===== config.mk =====
export PLATFORM = ihp-sg13g2
export DESIGN_NAME = mem_stage_ctrl
export DESIGN_NICKNAME = d
export VERILOG_FILES = /design/src/rtl/mem_pkg.sv /design/src/rtl/mem_lane_fmt.sv /design/src/rtl/mem_stage_ctrl.sv
export SDC_FILE = /design/constraint.sdc
export NUM_CORES = 1
export LEC_CHECK = 0
export BUFFER_PORTS_ARGS = -buffer_cell sg13g2_buf_2
export CAP_MARGIN = 5
export CORE_ASPECT_RATIO = 0.6
export CORE_MARGIN = 25
export CORE_UTILIZATION = 57
export DETAILED_ROUTE_END_ITERATION = 12
export PLACE_DENSITY = 0.95
export SLEW_MARGIN = 10
export SYNTH_ARGS = -nofsm -noshare
export SYNTH_HDL_FRONTEND = slang
export SYNTH_SLANG_ARGS = --single-unit

===== constraint.sdc =====
create_clock -name clk -period 10 [get_ports clk]
set_clock_uncertainty 0.2 [all_clocks]
set_input_delay 1.5 -clock clk [delete_from_list [all_inputs] [get_ports clk]]
set_output_delay 1.5 -clock clk [all_outputs]
set_load 0.005 [all_outputs]

===== src/rtl/mem_pkg.sv =====
// mem_pkg: shared encodings for the memory-access stage (access sizes, FSM states).
package mem_pkg;
  typedef enum logic [1:0] {MEM_B, MEM_H, MEM_W, MEM_D} mem_size_e;
  typedef enum logic [1:0] {IDLE, BUSY, DONE} state_e;
endpackage


===== src/rtl/mem_lane_fmt.sv =====
// mem_lane_fmt: combinational byte-lane logic, load extract/extend and store replicate/byte-enables.
module mem_lane_fmt import mem_pkg::*; #(
  parameter int XLEN = 64,
  localparam int NB = XLEN / 8,
  localparam int LW = $clog2(NB)
) (
  input  mem_size_e         ld_size_i,
  input  logic              ld_uns_i,
  input  logic [LW-1:0]     ld_lane_i,
  input  logic [XLEN-1:0]   rdata_i,
  output logic [XLEN-1:0]   load_o,
  input  mem_size_e         st_size_i,
  input  logic [LW-1:0]     st_lane_i,
  input  logic [XLEN-1:0]   wdata_i,
  output logic [XLEN-1:0]   wdata_o,
  output logic [NB-1:0]     be_o
);
  logic [XLEN-1:0] sh, mask;
  logic            sgn;
  assign sh   = rdata_i >> {ld_lane_i, 3'b000};
  // mask covers the accessed width; its top set bit marks the sign position
  assign mask = ~({XLEN{1'b1}} << (32'd8 << ld_size_i));
  assign sgn  = |(sh & mask & ~(mask >> 1)) && !(ld_uns_i && ld_size_i != MEM_D);
  assign load_o = (sh & mask) | (sgn ? ~mask : '0);
  assign wdata_o = st_size_i == MEM_B ? {NB{wdata_i[7:0]}} :
                   st_size_i == MEM_H ? {(NB/2){wdata_i[15:0]}} :
                   st_size_i == MEM_W ? {(NB/4){wdata_i[31:0]}} : wdata_i;
  assign be_o = ~({NB{1'b1}} << (4'd1 << st_size_i)) << st_lane_i;
endmodule


===== src/rtl/mem_stage_ctrl.sv =====
// mem_stage_ctrl: memory-access pipeline stage, bus handshake FSM, stall and load/store formatting.
// Optional MEM_TIMEOUT_EN aborts a bus wait after MAX_WAIT cycles and pulses bus_err.
module mem_stage_ctrl import mem_pkg::*; #(
  parameter int XLEN = 64,
  parameter int MAX_WAIT = 15,
  localparam int NB = XLEN / 8
) (
  input  logic              clk,
  input  logic              rst,
  input  logic              ce,
  input  logic              mem_rw,
  input  logic [1:0]        mem_size,
  input  logic              mem_unsigned,
  input  logic [XLEN-1:0]   addr,
  input  logic [XLEN-1:0]   wdata,
  output logic              bus_req,
  output logic              bus_we,
  output logic [XLEN-1:0]   bus_addr,
  output logic [XLEN-1:0]   bus_wdata,
  output logic [NB-1:0]     bus_be,
  input  logic [XLEN-1:0]   bus_rdata,
  input  logic              bus_ready,
  output logic [XLEN-1:0]   result,
  output logic              stall,
  output logic              misalign,
  output logic              bus_err
);
  localparam int LW = $clog2(NB);
  state_e          state_q, state_d;
  mem_size_e       sz, size_q;
  logic            uns_q, we_q, mis, accept, tmo;
  logic [LW-1:0]   lane_q;
  logic [XLEN-1:0] addr_q, wdata_q, result_q, result_d, ld_data, st_data;
  logic [NB-1:0]   be_q, st_be;
  assign sz  = mem_size_e'(mem_size);
  assign mis = (sz == MEM_H && addr[0]) || (sz == MEM_W && |addr[1:0]) ||
               (sz == MEM_D && (XLEN == 32 || |addr[2:0]));
  assign misalign = ce && state_q == IDLE && mis;
  assign accept   = ce && state_q == IDLE && !mis;
  mem_lane_fmt #(.XLEN(XLEN)) u_fmt (
    .ld_size_i(size_q), .ld_uns_i(uns_q), .ld_lane_i(lane_q), .rdata_i(bus_rdata), .load_o(ld_data),
    .st_size_i(sz), .st_lane_i(addr[LW-1:0]), .wdata_i(wdata), .wdata_o(st_data), .be_o(st_be)
  );
  always_comb begin
    state_d  = state_q;
    result_d = result_q;
    stall    = 1'b0;
    if (state_q == IDLE) begin
      stall   = accept;
      state_d = accept ? BUSY : IDLE;
    end else if (state_q == BUSY) begin
      stall = 1'b1;
      if (bus_ready || tmo) begin
        state_d  = DONE;
        result_d = (bus_ready && !we_q) ? ld_data : '0;
      end
    end else begin
      state_d = IDLE;
    end
  end
  always_ff @(posedge clk or posedge rst) begin
    if (rst) begin
      state_q  <= IDLE;
      result_q <= '0;
      addr_q   <= '0;
      wdata_q  <= '0;
      be_q     <= '0;
      we_q     <= 1'b0;
      size_q   <= MEM_B;
      uns_q    <= 1'b0;
      lane_q   <= '0;
    end else begin
      state_q  <= state_d;
      result_q <= result_d;
      if (accept) begin
        addr_q  <= {addr[XLEN-1:LW], {LW{1'b0}}};
        wdata_q <= st_data;
        be_q    <= st_be;
        we_q    <= mem_rw;
        size_q  <= sz;
        uns_q   <= mem_unsigned;
        lane_q  <= addr[LW-1:0];
      end
    end
  end
  assign bus_req   = state_q == BUSY;
  assign bus_we    = we_q;
  assign bus_addr  = addr_q;
  assign bus_wdata = wdata_q;
  assign bus_be    = be_q;
  assign result    = state_q == DONE ? result_q : addr;
`ifdef MEM_TIMEOUT_EN
  localparam int CW = $clog2(MAX_WAIT + 1);
  logic [CW-1:0] cnt_q;
  logic          err_q;
  always_ff @(posedge clk or posedge rst) begin
    if (rst) begin
      cnt_q <= '0;
      err_q <= 1'b0;
    end else begin
      cnt_q <= accept ? '0 : (state_q == BUSY && !bus_ready && !tmo) ? cnt_q + 1'b1 : cnt_q;
      err_q <= state_q == BUSY && !bus_ready && tmo;
    end
  end
  assign tmo     = cnt_q == CW'(MAX_WAIT);
  assign bus_err = err_q;
`else
  assign tmo     = MAX_WAIT < 0;
  assign bus_err = 1'b0;
`endif
endmodule

==> flow_metrics.py, run 1 <==
metrics = {
    "clocking": {
        "cts_sinks": 206,
        "ctsHoldBuffers": 0,
        "postCtsSetupBuffers": 0,
        "cts_resized": 0,
        "cts_tree": "done",
        "root_buffer": "buf_8",
        "clkLatencyLatePin_ns": 0.29,
        "clk_path_buf_depth": 3,
        "htreeDepth": 2,
        "clk_pin_slew_ns": 0.03,
        "cts_made_buffers": 31,
    },
    "routing": {
        "dr.pass1.iters": 5,
        "drc": 0,
        "wl_metal3_mm": 29.5,
        "wl_metal4_mm": 2.64,
        "drt_wl_total_mm": 63.6,
        "metal2_length_mm": 31.1,
        "routedWlPerCell_um": 39.5,
        "vias": 11000,
        "antenna_left": 0,
        "drt_iter0_drc": 978,
        "viasPerCell": 6.82,
    },
    "synthesis": {
        "yosys.area.top_type_share": 0.477,
        "ys_ff_latch": 206,
        "yosys-top-cells-area": "dfrbpq_1, mux2_1, mux4_1",
        "synthCells": 1131,
        "yosysSeqAreaShare": 0.477,
        "syn_avg_cell_area_sq_um": 18.7,
        "synth.distinct_cells": 32,
        "ys_warn_count": 1,
        "yosys.area.top_type": "dfrbpq_1",
        "syn_area_sq_um": 21200,
    },
    "setup_path": {
        "arrival_ns": 2.15,
        "critical_path_peak_fanout": 6,
        "r2r_slack_ns": 7.46,
        "cp.required_ns": 8.30,
        "crit_type": "primary input to output pin",
        "endpoint_kind": "output pin",
        "start_kind": "primary input",
    },
    "grt": {
        "grt_max_degree": 9,
        "grt_overflow": 0,
        "track_usage": 0.133,
        "antenna_found_initial": 0,
        "grt_pass1_vias": 10900,
        "grt_pass1_wl_mm": 89.6,
    },
    "job": {
        "drv_cap": 0,
    },
    "power_and_ir_drop": {
        "power_mw": 3.16,
        "ir_drop_v": 0.00176,
        "p_per_area_nw_per_um2": 120,
        "p_leak_nw": 865,
    },
    "die": {
        "taps": 0,
        "pin_count": 405,
        "core_sq_um": 36600,
        "die_y_um": 199,
        "initial_core_util": 0.579,
        "die-area_sq_um": 59600,
        "num_rows": 39,
        "die_width_um": 299,
    },
    "timing": {
        "final.setup.worst_slack_ns": 6.15,
        "rsz0062_at_grt": "false",
        "drv_slew": 0,
        "worst_slew_pin_slew_ns": 0.536,
        "finalCritPeriodShare": 0.385,
        "hold_violations": 0,
        "holdWs_ns": 0.0826,
        "fin_crit_ns": 3.85,
        "max_clock_freq_ghz": 0.260,
        "finalSetupTns_ns": 0,
        "slew_headroom": 0.786,
        "setup_viol": 0,
        "drv_fanout": 0,
    },
    "min_path": {
        "hp-class": "flop to flop",
    },
    "placement": {
        "gp_congestion": 0.620,
        "dp_hpwl_mm": 53.4,
        "place_ws_ns": 6.17,
        "port_buffers": 400,
    },
    "final_layout": {
        "fin_nets": 1811,
        "final_common_cell": "buf_2",
        "area_growth_pct": 24.3,
        "layout-drive-gt1-share": 0.271,
        "mostFrequentLayoutCells": "buf_2, dfrbpq_1, mux2_1",
        "antennaDiodeCount": 0,
        "utilization": 0.719,
    },
    "outcome": {
        "status": "complete, no violations",
    },
}
[area by class of cell]
type / instances / area (sq um)
clock buffers: 33 / 1390
fillers: 1549 / 10300
multi-input cells: 800 / 9970
clock inverters: 1 / 7.26
inverters: 9 / 49.0
tie cells: 4 / 29.0
repair buffers: 559 / 4780
flip-flops and latches: 206 / 10100
[routing by layer]
layer	GRT usage	share of wire
Metal4	0.00161	0.041
Metal5	0.000977	0.0056
Metal3	0.225	0.46
Metal2	0.314	0.49
[state kept, by name (all words and copies together), names as in the netlist]
signal     count
bus_addr      61
bus_be         8
bus_wdata     64
bus_we         1
lane_q         3
result_q      64
size_q         2
state_q        2
uns_q          1
[cell families (layout without fill, tap and decap cells)]
logic type             count (synthesis)  after routing  share of synthesized area
other                                  1              4                   0.000343
flip-flops                           206            206                      0.477
buffers and inverters                124            602                     0.0522
AO/OA/AOI/OAI                        269            269                      0.121
AND/OR/NAND/NOR                      301            301                      0.119
multiplexers                         230            230                      0.231
[Yosys cell counts (all sizes together)]
| cell | instances |
|---|---|
| dfrbpq | 206 |
| mux2 | 194 |
| buf | 115 |
| nand2 | 113 |
| o21ai | 113 |
| a21oi | 99 |
| nor2b | 52 |
| a22oi | 47 |
| mux4 | 36 |
| nand2b | 35 |
| nor2 | 35 |
| and2 | 22 |
| nand3 | 16 |
| nor3 | 14 |
| inv | 9 |
| a21o | 7 |
| nand3b | 5 |
| a221oi | 3 |
| or2 | 3 |
| nor4 | 2 |
| and3 | 1 |
| and4 | 1 |
| nand4 | 1 |
| or3 | 1 |
| tielo | 1 |
[worst max-delay path, stage by stage]
cell and delay (ns):
buf_2 0.09, or2_1 0.14, a22oi_1 0.11, nand2b_1 0.14, nand2_1 0.08, buf_2 0.09
[power breakdown]
part	internal (mW)	switching, mW	total (mW)
Clock	0.442	0.243	0.685
Sequential	1.51	0.140	1.65
Combinational	0.418	0.405	0.823
Total	2.37	0.788	3.16
[per-stage QoR]
step                instance area, sq um  std cells
floorplan                          21200       1134
global placement                   24900       1578
detailed placement                 24900       1578
CTS                                26300       1612
global route                       26300       1612
finish                             26300       1612
[final timing paths]
path | startpoint | end | cells past startpoint
max | mem_size[0] | stall | 6
min | bus_wdata[39] | bus_wdata[39] | 2
max reg2reg | lane_q[1] | result_q[61] | 8
min reg2reg | bus_wdata[39] | bus_wdata[39] | 2
max in group asynchronous | rst | bus_wdata[49] | 7
min in group asynchronous | rst | result_q[60] | 2
Note: power is estimated with default switching activity, not from simulation.
==> inputs of run 2 (changes only) <==
CORE_UTILIZATION = 53   (was 57)
PLACE_DENSITY = 0.94   (was 0.95)
clock period = 4.03 ns   (was 10 ns; I/O delays follow)
==> run 2 against run 1 <==
- final cell count is essentially flat
- sequential share of layout area is essentially flat
- clock power grew 150%
- global-route usage shrank 0.54 points
- worst hold slack gained 0.0017 ns
- count of clock-buffer cells in the layout is the same
- utilization shrank 4.3 points
- sequential power grew 150%
- register-to-register slack lost 5.9 ns
- total power grew 150%
==> flow_metrics.py, run 2 (synthesis gave the netlist of run 1 again) <==
metrics = {
    "placement": {
        "port_buffers": 400,
        "gp_congestion": 0.631,
        "dp_hpwl_mm": 53.8,
        "placed_area_sq_um": 24900,
        "place_ws_ns": 1.25,
        "placed_cells": 1579,
    },
    "final_layout": {
        "fin_nets": 1812,
        "layout.cells.non_filler": 1613,
        "nFillCells": 1727,
        "final_common_cell": "buf_2",
        "utilization": 0.677,
        "antennaDiodeCount": 0,
        "area_growth_pct": 24.3,
        "layout-drive-gt1-share": 0.272,
        "mostFrequentLayoutCells": "buf_2, dfrbpq_1, mux2_1",
        "final_area_sq_um": 26300,
    },
    "grt": {
        "grt_max_degree": 9,
        "grt_pass1_wl_mm": 91.0,
        "grt_overflow": 0,
        "track_usage": 0.128,
        "antenna_found_initial": 0,
        "grt_pass1_vias": 11200,
    },
    "setup_path": {
        "critical_path.top_delay_family": "buffers and inverters",
        "start_kind": "primary input",
        "crit_chain": "buf_2 -> buf_1 -> buf_1 -> buf_1 -> buf_1 -> buf_1 -> buf_1 -> buf_1 -> buf_1 -> mux4_1 -> mux2_1",
        "critical_path_peak_fanout": 8,
        "cp_slowest_cell": "buf_1",
        "endpoint_kind": "flop",
        "cp.required_ns": 4.00,
        "path_buf_inv": 9,
        "crit_type": "primary input to flop",
        "critPathMaxStageDelay_ns": 0.24,
        "arrival_ns": 2.51,
        "cp_common_cell": "buf_1",
    },
    "clocking": {
        "htreeDepth": 2,
        "cts_sinks": 206,
        "cts_resized": 0,
        "clk_pin_slew_ns": 0.03,
        "cts_made_buffers": 31,
        "root_buffer": "buf_8",
        "postCtsSetupBuffers": 0,
        "cts_tree": "done",
        "clkLatencyLatePin_ns": 0.30,
        "clk_path_buf_depth": 3,
        "ctsHoldBuffers": 0,
    },
    "routing": {
        "antenna_left": 0,
        "drc": 0,
        "drt_iter0_drc": 910,
        "drt_wl_total_mm": 64.4,
        "routedWlPerCell_um": 39.9,
        "viasPerCell": 6.78,
        "vias": 10900,
        "dr.pass1.iters": 4,
    },
    "timing": {
        "holdWs_ns": 0.0842,
        "final.setup.worst_slack_ns": 1.49,
        "max_clock_freq_ghz": 0.393,
        "slew_headroom": 0.799,
        "fin_crit_ns": 2.54,
        "drv_fanout": 0,
        "worst_slew_pin_slew_ns": 0.505,
        "hold_violations": 0,
        "setup_viol": 0,
        "rsz0062_at_grt": "false",
        "finalSetupTns_ns": 0,
        "finalCritPeriodShare": 0.631,
        "drv_slew": 0,
    },
    "power_and_ir_drop": {
        "p_leak_nw": 1010,
        "ir_drop_v": 0.00512,
        "p_per_area_nw_per_um2": 297,
        "power_mw": 7.82,
    },
    "die": {
        "pin_count": 405,
        "die_y_um": 205,
        "taps": 0,
        "num_rows": 40,
        "die-area_sq_um": 63100,
        "core_sq_um": 38900,
        "die_width_um": 308,
        "initial_core_util": 0.544,
    },
    "outcome": {
        "status": "complete, no violations",
    },
    "job": {
        "drv_cap": 0,
    },
    "min_path": {
        "hp-class": "flop to flop",
    },
}
-- run 2: power breakdown --
part / internal, mW / switching [mW] / total, mW
clock network: 1.10 / 0.598 / 1.69
logic: 1.04 / 0.984 / 2.02
registers: 3.76 / 0.341 / 4.10
-- run 2: worst reg2reg max path: stages, from the launching register on --
cell and delay [ns]:
dfrbpq_1 0.23, buf_1 0.20, mux2_2 0.25, mux4_1 0.26, and3_1 0.21, a221oi_1 0.26
buf_1 0.23, buf_1 0.19, buf_1 0.19, nand3_1 0.10
-- run 2: final timing paths --
check | slack (ns) | endpoint | startpoint | cells past startpoint
max | 1.49 | bus_wdata[59] | mem_size[1] | 11
min | 0.08 | bus_wdata[46] | bus_wdata[46] | 2
max reg2reg | 1.57 | result_q[58] | lane_q[1] | 9
min reg2reg | 0.08 | bus_wdata[46] | bus_wdata[46] | 2
max in group asynchronous | 2.16 | bus_wdata[53] | rst | 6
min in group asynchronous | 0.49 | result_q[46] | rst | 3
-- run 2: layout make-up --
cell class,instances,area [sq um],share of cell area
tie,4,29.0,0.00110
sequential,206,10100,0.383
clock buffer,33,1390,0.0527
clock inverter,1,7.26,0.000276
multi-input combinational,800,9970,0.379
inverter,9,50.8,0.00193
timing repair buffer,560,4790,0.182
-- run 2: metal layers --
| layer | share of wire | track usage | vias to the layer above | wire length, um |
|---|---|---|---|---|
| Metal5 | 0.0074 | 0.00246 | - | 479 |
| Metal1 | - | - | 5193 | - |
| Metal3 | 0.47 | 0.219 | 497 | 30100 |
| Metal4 | 0.041 | 0.00490 | 27 | 2610 |
| Metal2 | 0.48 | 0.291 | 5224 | 31100 |
==> inputs of run 3 (changes only) <==
clock period = 2.4 ns   (was 4.03 ns; I/O delays follow)
==> run 3 against run 2 <==
- first-iteration DRC count rose by 2.7%
- total power grew 69%
- wire length grew 2.1%
- global-route usage is 0.26 points higher
- setup slack got worse by 1.3 ns
- final cell count increased by 0.87%
- highest routed layer unchanged
==> flow_metrics.py, run 3 (synthesis gave the netlist of run 1 again) <==
metrics = {
    "routing": {
        "antenna_left": 0,
        "routedWlPerCell_um": 40.4,
        "drt_wl_total_mm": 65.7,
        "drc": 0,
        "drt_iter0_drc": 935,
        "wl_metal3_mm": 31.2,
        "viasPerCell": 6.74,
        "wl_metal4_mm": 2.41,
        "vias": 11000,
        "dr.pass1.iters": 5,
        "metal2_length_mm": 31.8,
    },
    "timing": {
        "setup_viol": 0,
        "final.setup.worst_slack_ns": 0.166,
        "worst_slew_pin_slew_ns": 0.591,
        "slew_headroom": 0.764,
        "finalCritPeriodShare": 0.931,
        "drv_slew": 0,
        "fin_crit_ns": 2.23,
        "max_clock_freq_ghz": 0.448,
        "rsz0062_at_grt": "false",
        "finalSetupTns_ns": 0,
        "hold_violations": 0,
        "drv_fanout": 0,
    },
    "grt": {
        "grt.metal4_usage": 0.00347,
        "use_metal2": 0.296,
        "use_metal3": 0.227,
        "grt_max_degree": 9,
        "grt_pass1_wl_mm": 92.8,
        "grt_overflow": 0,
        "antenna_found_initial": 0,
        "track_usage": 0.130,
        "grt_pass1_vias": 11200,
        "grt_busiest_layer": "Metal2",
    },
    "clocking": {
        "clk_pin_slew_ns": 0.03,
        "htreeDepth": 2,
        "clk_path_buf_depth": 3,
        "cts_made_buffers": 31,
        "cts_tree": "done",
        "ctsHoldBuffers": 0,
        "cts_resized": 0,
        "cts_sinks": 206,
        "root_buffer": "buf_8",
        "clkLatencyLatePin_ns": 0.29,
        "postCtsSetupBuffers": 0,
    },
    "setup_path": {
        "arrival_ns": 2.20,
        "endpoint_kind": "flop",
        "cp_common_cell": "buf_2",
        "r2r_cells": 7,
        "critPathMaxStageDelay_ns": 0.43,
        "crit_type": "flop to flop",
        "critical_path_peak_fanout": 8,
        "path_depth": 7,
        "critical_path.top_delay_family": "multiplexers",
        "cp_slowest_cell": "a221oi_1",
        "path_buf_inv": 2,
        "start_kind": "flop",
        "cp.required_ns": 2.37,
        "crit_chain": "buf_2 -> mux2_2 -> mux4_1 -> and3_1 -> a221oi_1 -> buf_2 -> nand2_1",
    },
    "min_path": {
        "hold_path_depth": 2,
        "hp-class": "primary input to flop",
    },
    "placement": {
        "place_ws_ns": 0.218,
        "port_buffers": 400,
        "gp_congestion": 0.633,
        "dp_hpwl_mm": 55.0,
        "placed_area_sq_um": 25200,
    },
    "job": {
        "drv_cap": 0,
    },
    "die": {
        "die-area_sq_um": 63100,
        "taps": 0,
        "core_sq_um": 38900,
        "initial_core_util": 0.544,
        "die_y_um": 205,
        "num_rows": 40,
        "die_width_um": 308,
        "pin_count": 405,
    },
    "outcome": {
        "status": "complete, no violations",
    },
    "final_layout": {
        "mostFrequentLayoutCells": "buf_2, dfrbpq_1, mux2_1",
        "final_area_sq_um": 26500,
        "layout-drive-gt1-share": 0.285,
        "final_common_cell": "buf_2",
        "area_growth_pct": 25.4,
        "fin_nets": 1826,
        "antennaDiodeCount": 0,
    },
    "power_and_ir_drop": {
        "power_mw": 13.2,
        "p_per_area_nw_per_um2": 497,
        "ir_drop_v": 0.00864,
        "p_leak_nw": 999,
    },
}
==> run 3: cell types whose count changed in the layout (fill, tap and decap cells not counted), sizes merged <==
cell	previous run	this run
buf	593	607
==> run 3: final cells by class <==
| type | instances | area [sq um] |
|---|---|---|
| fillers | 1733 | 12400 |
| repair buffers | 574 | 5010 |
| multi-input cells | 800 | 9970 |
| clock inverters | 1 | 7.26 |
| tie cells | 4 | 29.0 |
| flip-flops and latches | 206 | 10100 |
| clock buffers | 33 | 1390 |
| inverters | 9 | 54.4 |
==> run 3: stage by stage <==
stage                      util  hold slack, ns  instances
after global placement    0.647          0.0705       1593
after CTS                 0.682          0.0101       1627
after floorplan               -          0.0623       1134
final                     0.682          0.0239       1627
after detailed placement  0.647          0.0778       1593
after global routing      0.682          0.0150       1627
==> run 3: worst reg2reg max path, stage by stage, from the launching register on <==
cell      delay [ns]
dfrbpq_1        0.23
buf_2           0.16
mux2_2          0.22
mux4_1          0.29
and3_1          0.22
a221oi_1        0.43
buf_2           0.29
nand2_1         0.08
==> run 3: power by group <==
group          internal [mW]  switching [mW]  total (mW)
Sequential              6.31           0.597        6.91
Combinational           1.77            1.67        3.43
Clock                   1.84            1.01        2.85
==> run 3: path summary, 6_finish.rpt <==
kind | end | slack [ns] | start
worst max-delay path | result_q[43] | 0.17 | lane_q[1]
min in group asynchronous | lane_q[1] | 0.29 | rst
worst min-delay path | state_q[0] | 0.02 | bus_ready
worst max register to register | result_q[43] | 0.17 | lane_q[1]
max in group asynchronous | bus_addr[19] | 1.13 | rst
worst min register to register | bus_wdata[34] | 0.09 | bus_wdata[34]
==> run 3: layer usage <==
layer / part of all wire / vias to the layer above
Metal2: 0.48 / 5286
Metal1: - / 5199
Metal5: 0.0039 / -
Metal4: 0.037 / 27
Metal3: 0.48 / 452
